--- config.mk ---
export PLATFORM = asap7
export DESIGN_NAME = muldiv_ctrl
export DESIGN_NICKNAME = d
export VERILOG_FILES = /design/src/rtl/muldiv_ctrl.sv
export SDC_FILE = /design/constraint.sdc
export NUM_CORES = 1
export LEC_CHECK = 0
export ABC_AREA = 1
export BUFFER_PORTS_ARGS = -buffer_cell BUFx4_ASAP7_75t_R
export CORE_UTILIZATION = 40
export CORNER = BC
export DETAILED_ROUTE_END_ITERATION = 10
export PLACE_DENSITY = 0.7
export SYNTH_ARGS = -nofsm -noshare
export SYNTH_HDL_FRONTEND = slang
export SYNTH_SLANG_ARGS = --single-unit
--- constraint.sdc ---
# times in ps, capacitances in fF
create_clock -name clock -period 255 [get_ports clock]
set_clock_uncertainty 10 [all_clocks]
set_input_delay 12.75 -clock clock [delete_from_list [all_inputs] [get_ports clock]]
set_output_delay 12.75 -clock clock [all_outputs]
set_load 0.5 [all_outputs]
--- src/rtl/muldiv_ctrl.sv ---
// Sequencer between the CPU control unit and the iterative multiply/divide units.
// Latches operands, pulses the selected unit, and commits its result into hi/lo.
module muldiv_ctrl #(
  parameter int WIDTH   = 32,
  parameter int TIMEOUT = 40,
  parameter int CNT_W   = 6
) (
  input  logic             clock,
  input  logic             reset,
  input  logic             start,
  input  logic             op_div,
  input  logic [WIDTH-1:0] a,
  input  logic [WIDTH-1:0] b,
  output logic             busy,
  output logic             done,
  output logic             div0,
  output logic             timeout,
  output logic [WIDTH-1:0] hi,
  output logic [WIDTH-1:0] lo,
  output logic [WIDTH-1:0] unit_a,
  output logic [WIDTH-1:0] unit_b,
  output logic             mult_start,
  output logic             div_start,
  output logic             unit_abort,
  input  logic             unit_done,
  input  logic [WIDTH-1:0] unit_hi,
  input  logic [WIDTH-1:0] unit_lo
);

  typedef enum logic [1:0] {S_IDLE, S_LAUNCH, S_WAIT} state_t;

  state_t           state, state_d;
  logic [CNT_W-1:0] cnt, cnt_d;
  logic             done_d, div0_d, timeout_d, abort_d;
  logic             mult_start_d, div_start_d;
  logic             latch_en, commit_en;
  logic             dog_fire;

  assign dog_fire = (cnt == CNT_W'(TIMEOUT - 1));
  assign busy     = (state != S_IDLE);

  always_comb begin
    // NOTE: every signal gets a default before the case so no path leaves one unassigned (no latches).
    state_d      = state;
    cnt_d        = cnt;
    done_d       = 1'b0;
    div0_d       = 1'b0;
    timeout_d    = 1'b0;
    abort_d      = 1'b0;
    mult_start_d = 1'b0;
    div_start_d  = 1'b0;
    latch_en     = 1'b0;
    commit_en    = 1'b0;
    case (state)
      S_IDLE: begin
        if (start) begin
          latch_en = 1'b1;
          if (op_div && (b == '0)) begin
            // divide-by-zero completes without ever waking a unit
            done_d = 1'b1;
            div0_d = 1'b1;
          end else begin
            state_d      = S_LAUNCH;
            mult_start_d = ~op_div;
            div_start_d  = op_div;
          end
        end
      end
      S_LAUNCH: begin
        cnt_d   = '0;
        state_d = S_WAIT;
      end
      S_WAIT: begin
        cnt_d = cnt + CNT_W'(1);
        if (unit_done) begin
          commit_en = 1'b1;
          done_d    = 1'b1;
          state_d   = S_IDLE;
        end else if (dog_fire) begin
          done_d    = 1'b1;
          timeout_d = 1'b1;
          abort_d   = 1'b1;
          state_d   = S_IDLE;
        end
      end
      default: state_d = S_IDLE;
    endcase
  end

  // NOTE: sequential state uses non-blocking assignments so all flops update from pre-edge values.
  always_ff @(posedge clock or posedge reset) begin
    if (reset) begin
      state      <= S_IDLE;
      cnt        <= '0;
      done       <= 1'b0;
      div0       <= 1'b0;
      timeout    <= 1'b0;
      unit_abort <= 1'b0;
      mult_start <= 1'b0;
      div_start  <= 1'b0;
      unit_a     <= '0;
      unit_b     <= '0;
      hi         <= '0;
      lo         <= '0;
    end else begin
      state      <= state_d;
      cnt        <= cnt_d;
      done       <= done_d;
      div0       <= div0_d;
      timeout    <= timeout_d;
      unit_abort <= abort_d;
      mult_start <= mult_start_d;
      div_start  <= div_start_d;
      if (latch_en) begin
        unit_a <= a;
        unit_b <= b;
      end
      if (commit_en) begin
        hi <= unit_hi;
        lo <= unit_lo;
      end
    end
  end

endmodule

==> results.yml, run 1 <==
route:
  wl_m4_um: 277
  drc: 0
  route.m3.wl_um: 1550
  first_pass_iters: 4
  ant_nets: 0
  wl_um: 2840
  avgViaCountPerCell: 5.66
  drt-initial-drc-count: 147
  vias: 9294
  wl_per_cell_um: 1.73
  drt-m2-wl_um: 862
  top_layer: "M5"
cts:
  clock_latency_ps: 62
  cts_resized: 0
  clkSinkCount: 141
  cts_buffer_depth: 2
  clk_pin_slew_ps: 12
  cts_setup_buffers: 0
  cts_tree: "done"
  clockRootBuffer: "BUFx4"
  ctsHtreeMaxLevel: 4
  cts_buffers: 17
setup_path:
  crit_arrival_ps: 268
  regToRegSetupSlack_ps: 25
  critical_path_class: "flip-flop to flip-flop"
  cp_max_fo: 42
  cp-end-kind: "flip-flop"
  start_kind: "flip-flop"
  worstPathRequired_ps: 293
layout:
  final_cells: 1643
  antennaDiodeCount: 0
  post-route-cell-area_um2: 167
  finalNetCount: 1651
  area_delta_synth_final_pct: 76.0
  final_layout_size_suffix_gt1_frac: 0.552
die:
  fp.dieH_um: 17.4
  coreArea_um2: 232
  die_w_um: 17.4
  initial_utilization: 0.409
  io_pins: 268
  rows: 56
  die-area_um2: 303
yosys:
  synth_cell_type_count: 27
  synth_top_area_share: 0.563
  yosys.area.top_type: "DFFASRHQNx1"
  netlist_area_um2: 94.9
  avgSynthCellArea_um2: 0.145
  yosysSeqAreaShare: 0.563
  ys_warn_count: 1
  ys_ff_latch: 141
  synth_cells: 655
  synth.area.top_cells: "DFFASRHQNx1 (56%), NOR2x1 (8.7%), AO21x1 (6.9%)"
place:
  dp_cells: 1147
  dpl_cell_area_um2: 128
  post-place-ws_ps: 56.4
  numPortBuffers: 267
  place_hpwl_um: 1660
  gp_congestion: 0.564
timing:
  final-setup-viol-count: 0
  fmax_mhz: 4350
  max_slew.worst_pin.slew_ps: 116
  fin_crit_ps: 230
  tns_ps: 0
  setup_ws_ps: 25.0
  grt_setup_unrepaired: "false"
  final-hold-violation-count: 0
  final.period_utilization: 0.902
  slew_headroom: 0.638
  drv_slew: 0
power:
  p_leak_nw: 84.6
  ir_drop_mv: 9.74
  cellPowerDensity_nw_per_um2: 28300
grt:
  grt_pass1_wl_um: 3810
  grt_max_degree: 68
  grt_pass1_vias: 7792
  grtUsageTotal: 0.0983
  overflow: 0
outcome:
  status: "complete, no violations"
min_path:
  hold_path_class: "input pin to flip-flop"
run:
  max_cap_viol_count: 0
layer usage:
layer	global-route usage	up-vias
M7	0	-
M4	0.0330	195
M2	0.200	4823
M1	-	3589
M6	0	0
M3	0.209	687
M5	0.0396	0
sequential cells by signal (all words and copies together), names as in the netlist:
| signal | cells |
|---|---|
| hi | 32 |
| lo | 32 |
| unit_a | 32 |
| unit_b | 32 |
| cnt | 6 |
| state | 2 |
| div0 | 1 |
| div_start | 1 |
| done | 1 |
| mult_start | 1 |
| unit_abort | 1 |
cell families (layout without fill, tap and decap cells):
logic type | count (synthesis) | after routing | share of synthesized area
compound gates | 140 | 140 | 0.140
xor+xnor | 1 | 1 | 0.00169
fa+ha+maj | 1 | 1 | 0.00138
buf+inv | 185 | 921 | 0.118
flops | 141 | 141 | 0.563
other cells | 1 | 141 | 0.000461
simple gates | 186 | 186 | 0.175
Yosys cell counts (all sizes together):
library cell,n
DFFASRHQN,141
NAND2,16
OAI21,3
XOR2,1
NOR3,1
INV,148
OA21,2
OR3,1
NOR2,94
OR2,1
AOI21,1
TIEHI,1
AO22,1
AND2,5
MAJ,1
AO21,132
AO32,1
AND3,68
BUF,37
power by group:
part | internal (mW) | total [mW] | switching [mW] | leakage, nW
Combinational | 1.46 | 2.34 | 0.876 | 64.2
Sequential | 1.34 | 1.56 | 0.218 | 15.9
Clock | 0.459 | 0.825 | 0.366 | 4.50
placed cells by master, fill, tap and decap left out, types with 14 or more instances in the layout:
cell type,Yosys,final
AND3x1,67,67
NAND2x1,14,14
AO21x2,57,57
NOR2x1,94,94
TIEHIx1,1,141
BUFx10,0,16
DFFASRHQNx1,141,141
INVx1,147,146
AO21x1,75,75
BUFx4,0,268
BUFx2,14,466
what timing repair did:
action / in CTS / in global routing
endpoints found under the hold margin: 189 / 120
hold buffers: 238 / 226
setup endpoints to repair: 0 / 0
critical path, cell delays in order (launching register included):
cell and delay (ps):
DFFASRHQNx1 58, AND2x4 40, BUFx6f 29, AND3x1 23, BUFx2 13, AO21x1 11, BUFx2 14
area by class of cell:
type                            count  area [um^2]
Tie cell                          141         6.17
Timing Repair Buffer              741         62.4
Inverter                          148         6.52
Multi-Input combinational cell    328         30.2
Clock buffer                       21         3.98
Fill cell                        1033         64.9
Tap cell                          112         3.27
Sequential cell                   141         53.5
Clock inverter                     11        0.991
path summary, 6_finish.rpt:
check | start | end | depth (start not counted)
worst max-delay path | state[0] | lo[29] | 6
worst min-delay path | op_div | state[0] | 6
worst max register to register | state[0] | lo[29] | 6
worst min register to register | hi[0] | hi[0] | 2
max in group asynchronous | reset | lo[17] | 6
min in group asynchronous | reset | unit_a[25] | 6
through the flow:
step / power, mW / utilization / hold WS, ps
2_1_floorplan: 2.72 / - / -2.01
3_3_place_gp: 3.46 / 0.553 / 16.7
3_5_place_dp: 3.48 / 0.553 / 17.0
4_1_cts: 4.58 / 0.649 / -34.5
5_1_grt: 4.86 / 0.720 / 0.0191
6_report: 4.72 / 0.720 / 0.881
Note: power is estimated with default switching activity, not from simulation.
==> run 2, diff against run 1 <==
--- a/config.mk
+++ b/config.mk
@@ -7,10 +7,12 @@
 export LEC_CHECK = 0
 export ABC_AREA = 1
 export BUFFER_PORTS_ARGS = -buffer_cell BUFx4_ASAP7_75t_R
+export CAP_MARGIN = 20
 export CORE_UTILIZATION = 40
 export CORNER = BC
 export DETAILED_ROUTE_END_ITERATION = 10
-export PLACE_DENSITY = 0.7
+export PLACE_DENSITY = 0.79
+export RECOVER_POWER = 25
 export SYNTH_ARGS = -nofsm -noshare
 export SYNTH_HDL_FRONTEND = slang
 export SYNTH_SLANG_ARGS = --single-unit
==> results.yml, run 2 (synthesized netlist as in run 1, its figures left out) <==
die:
  io_pins: 268
  die_w_um: 17.4
  initial_utilization: 0.409
  fp.dieH_um: 17.4
  rows: 56
  die-area_um2: 303
  coreArea_um2: 232
cts:
  cts_buffers: 17
  clkSinkCount: 141
  clock_latency_ps: 61
  cts_buffer_depth: 2
  cts_tree: "done"
  clk_pin_slew_ps: 13
  clockRootBuffer: "BUFx4"
  cts_setup_buffers: 0
  ctsHtreeMaxLevel: 4
setup_path:
  crit_arrival_ps: 278
  worstPathRequired_ps: 290
  regToRegSetupSlack_ps: 11
  r2r-start: "state[1]"
  crit_chain: "INVx2 > AND2x4 > BUFx6f > AND3x1 > BUFx2 > AO21x1"
  critical_path_class: "flip-flop to flip-flop"
  cp-end-kind: "flip-flop"
  path_buf_inv: 3
  cp_max_fo: 65
  rr_worst_depth: 6
  start_kind: "flip-flop"
  path_delay_family: "simple AND/OR/NAND/NOR gates"
  cpMaxStageDelayCell: "DFFASRHQNx1"
  cp_slowest_stage_delay_ps: 50
  rr_endpoint: "lo[0]"
place:
  gp_congestion: 0.556
  numPortBuffers: 267
  dpl_cell_area_um2: 129
  place_hpwl_um: 1700
timing:
  tns_ps: 0
  drv_slew: 0
  timing.hold.ws_ps: 3.42
  fmax_mhz: 4100
  max_slew.worst_pin.slew_ps: 160
  slew_headroom: 0.501
  grt_setup_unrepaired: "false"
  final.period_utilization: 0.956
  final-hold-violation-count: 0
  final-setup-viol-count: 0
  fin_crit_ps: 244
layout:
  final_layout_size_suffix_gt1_frac: 0.552
  finalNetCount: 1655
  post-route-cell-area_um2: 167
  area_delta_synth_final_pct: 76.3
  antennaDiodeCount: 0
  mostFrequentLayoutCells: "BUFx2 (471), BUFx4 (268), INVx1 (147)"
  layout_commonest_cell: "BUFx2"
outcome:
  status: "complete, no violations"
route:
  wl_per_cell_um: 1.87
  drt-initial-drc-count: 120
  drc: 0
  avgViaCountPerCell: 5.80
  ant_nets: 0
  first_pass_iters: 4
  vias: 9551
  wl_um: 3080
min_path:
  hold_depth: 6
  hold_end: "hi[14]"
  hold_start: "unit_hi[14]"
  hold_path_class: "input pin to flip-flop"
power:
  cellPowerDensity_nw_per_um2: 28600
  ir_drop_mv: 9.25
  p_leak_nw: 84.8
grt:
  grtUsageTotal: 0.103
  overflow: 0
  grt_max_degree: 66
  grt_pass1_vias: 8138
  grt_pass1_wl_um: 3990
run:
  max_cap_viol_count: 0
## run 2: how the worst max path moves through the flow
stage,startpoint,to,slack (ps),cells after the start
6_report,state[1],lo[0],11,6
4_1_cts,state[0],unit_b[28],45,5
2_1_floorplan,state[1],lo[17],89,6
3_5_place_dp,state[1],lo[0],61,5
3_3_place_gp,state[1],lo[0],63,5
5_1_grt,state[1],hi[24],16,6
## run 2: area by class of cell
cell class,instances,area [um^2]
Sequential cell,141,53.5
Inverter,148,6.49
Tie cell,141,6.17
Tap cell,112,3.27
Clock inverter,7,0.612
Multi-Input combinational cell,328,30.2
Clock buffer,25,4.53
Timing Repair Buffer,745,62.5
Fill cell,908,64.6
## run 2: timing repair
item / CTS / global route
resized for setup: 0 / 0
endpoints found under the hold margin: 169 / 119
hold buffers: 238 / 224
## run 2: per-stage QoR
| stage | total power, mW | worst slack [ps] | std cells | utilization |
|---|---|---|---|---|
| after floorplan | 2.72 | 89.4 | 795 | - |
| after global placement | 3.46 | 62.6 | 1153 | 0.555 |
| after detailed placement | 3.49 | 61.4 | 1153 | 0.555 |
| after CTS | 4.61 | 44.8 | 1423 | 0.652 |
| after global routing | 4.91 | 15.9 | 1647 | 0.721 |
| final | 4.78 | 11.3 | 1647 | 0.721 |
## run 2: worst reg2reg max path: cells and delay by family (launching register included)
family	cells	stage delay, ps
compound gates	1	12
buf+inv	3	51
flops	1	50
simple gates	2	103
## run 2: layer usage
layer | wire [um] | global-route usage | vias to the layer above
M7 | 0 | 0 | -
M6 | 0 | 0 | 0
M5 | 200 | 0.0471 | 0
M4 | 313 | 0.0313 | 216
M3 | 1700 | 0.226 | 793
M2 | 869 | 0.201 | 4945
M1 | - | - | 3597
## run 2: report_power, final
part | switching (mW) | leakage [nW] | internal (mW)
Clock | 0.344 | 4.68 | 0.502
Combinational | 0.897 | 64.1 | 1.46
Sequential | 0.230 | 15.9 | 1.34
==> run 3, diff against run 2 <==
--- a/config.mk
+++ b/config.mk
@@ -8,6 +8,7 @@
 export ABC_AREA = 1
 export BUFFER_PORTS_ARGS = -buffer_cell BUFx4_ASAP7_75t_R
 export CAP_MARGIN = 20
+export CORE_ASPECT_RATIO = 0.7
 export CORE_UTILIZATION = 40
 export CORNER = BC
 export DETAILED_ROUTE_END_ITERATION = 10
==> results.yml, run 3 (synthesized netlist as in run 1, its figures left out) <==
min_path:
  hold_path_class: "input pin to flip-flop"
layout:
  antennaDiodeCount: 0
  final_cells: 1654
  final_layout_size_suffix_gt1_frac: 0.560
  finalNetCount: 1680
  nFillCells: 932
  area_delta_synth_final_pct: 79.1
  layout_commonest_cell: "BUFx2"
  mostFrequentLayoutCells: "BUFx2 (490), BUFx4 (268), INVx1 (147)"
grt:
  grtUsageTotal: 0.101
  grt_pass1_wl_um: 3940
  grt_max_degree: 53
  grt_pass1_vias: 8142
  overflow: 0
timing:
  grt_setup_unrepaired: "false"
  fin_crit_ps: 244
  tns_ps: 0
  fmax_mhz: 4090
  max_slew.worst_pin.slew_ps: 228
  drv_slew: 0
  final.period_utilization: 0.958
  final-hold-violation-count: 0
  slew_headroom: 0.288
  final-setup-viol-count: 0
route:
  route.m3.wl_um: 1620
  ant_nets: 0
  vias: 9674
  drt-initial-drc-count: 182
  first_pass_iters: 4
  drt-m2-wl_um: 879
  wl_per_cell_um: 1.84
  wl_m4_um: 385
  drc: 0
  top_layer: "M5"
  wl_um: 3050
  avgViaCountPerCell: 5.85
die:
  die-area_um2: 304
  initial_utilization: 0.407
  io_pins: 268
  fp.dieH_um: 14.9
  rows: 47
  die_w_um: 20.4
  coreArea_um2: 233
setup_path:
  critical_path_class: "flip-flop to flip-flop"
  worstPathRequired_ps: 294
  cp-end-kind: "flip-flop"
  crit_arrival_ps: 284
  start_kind: "flip-flop"
  cp_max_fo: 52
power:
  cellPowerDensity_nw_per_um2: 28500
  ir_drop_mv: 7.85
  p_leak_nw: 86.0
outcome:
  status: "complete, no violations"
cts:
  clockRootBuffer: "BUFx4"
  cts_tree: "done"
  clk_pin_slew_ps: 17
  clock_latency_ps: 62
  ctsHtreeMaxLevel: 4
  cts_buffer_depth: 2
  cts_buffers: 17
  cts_setup_buffers: 0
  clkSinkCount: 141
place:
  numPortBuffers: 267
  gp_congestion: 0.574
  dp_cells: 1137
  place_hpwl_um: 1680
run:
  max_cap_viol_count: 0
==> run 3: cell types whose count changed in the layout (fill, tap and decap cells not counted), moves of 2 or more <==
cell,change
CKINVDCx5p33,+2
BUFx12,-2
CKINVDCx6p67,+4
BUFx2,+19
BUFx6f,+3
==> run 3: path summary, 6_finish.rpt <==
kind	start	slack [ps]	end	cells after the start
setup / recovery	state[1]	11	hi[23]	7
hold / removal	unit_lo[24]	1	lo[24]	6
setup reg to reg	state[1]	11	hi[23]	7
hold reg to reg	cnt[2]	38	cnt[2]	2
max in group asynchronous	reset	86	unit_b[8]	7
min in group asynchronous	reset	49	unit_b[3]	6
==> run 3: cell type report <==
cell class	instances	area (um^2)	area share
well taps	94	2.74	0.0161
repair buffers	770	64.5	0.380
flip-flops and latches	141	53.5	0.315
clock inverters	14	2.74	0.0161
tie cells	141	6.17	0.0363
inverters	148	6.49	0.0382
multi-input cells	328	30.2	0.178
clock buffers	18	3.60	0.0212
==> run 3: per-layer routing <==
metal | up-vias | track usage
M6 | 0 | 0
M1 | 3647 | -
M7 | - | 0
M2 | 5002 | 0.216
M5 | 0 | 0.0402
M4 | 199 | 0.0413
M3 | 826 | 0.200
==> run 3: worst max-delay path: stages (launching register included) <==
cell and delay [ps]:
DFFASRHQNx1 50, INVx2 15, AND2x4 26, BUFx6f 26, AND3x1 32, BUFx2 14, AO21x1 11, BUFx2 13
==> run 3: timing repair <==
| action | 4_1_cts | 5_1_grt |
|---|---|---|
| endpoints found under the hold margin | 179 | 166 |
| resized for setup | 0 | 0 |
| hold buffers | 236 | 249 |
==> run 3: stage by stage <==
step / hold WS (ps) / utilization / setup WS (ps) / area, um^2 / power [mW]
after floorplan: -2.01 / - / 89.4 / 101 / 2.72
after global placement: 17.0 / 0.551 / 52.6 / 128 / 3.47
after detailed placement: 16.9 / 0.551 / 50.4 / 128 / 3.49
after CTS: -35.6 / 0.652 / 33.0 / 152 / 4.63
after global routing: -0.207 / 0.729 / 18.1 / 170 / 5.00
final: 0.985 / 0.729 / 10.7 / 170 / 4.85
==> run 3: where the power goes <==
part / switching (mW) / internal [mW] / total (mW)
registers: 0.223 / 1.34 / 1.56
clock network: 0.400 / 0.441 / 0.841
logic: 0.919 / 1.53 / 2.45
total: 1.54 / 3.31 / 4.85
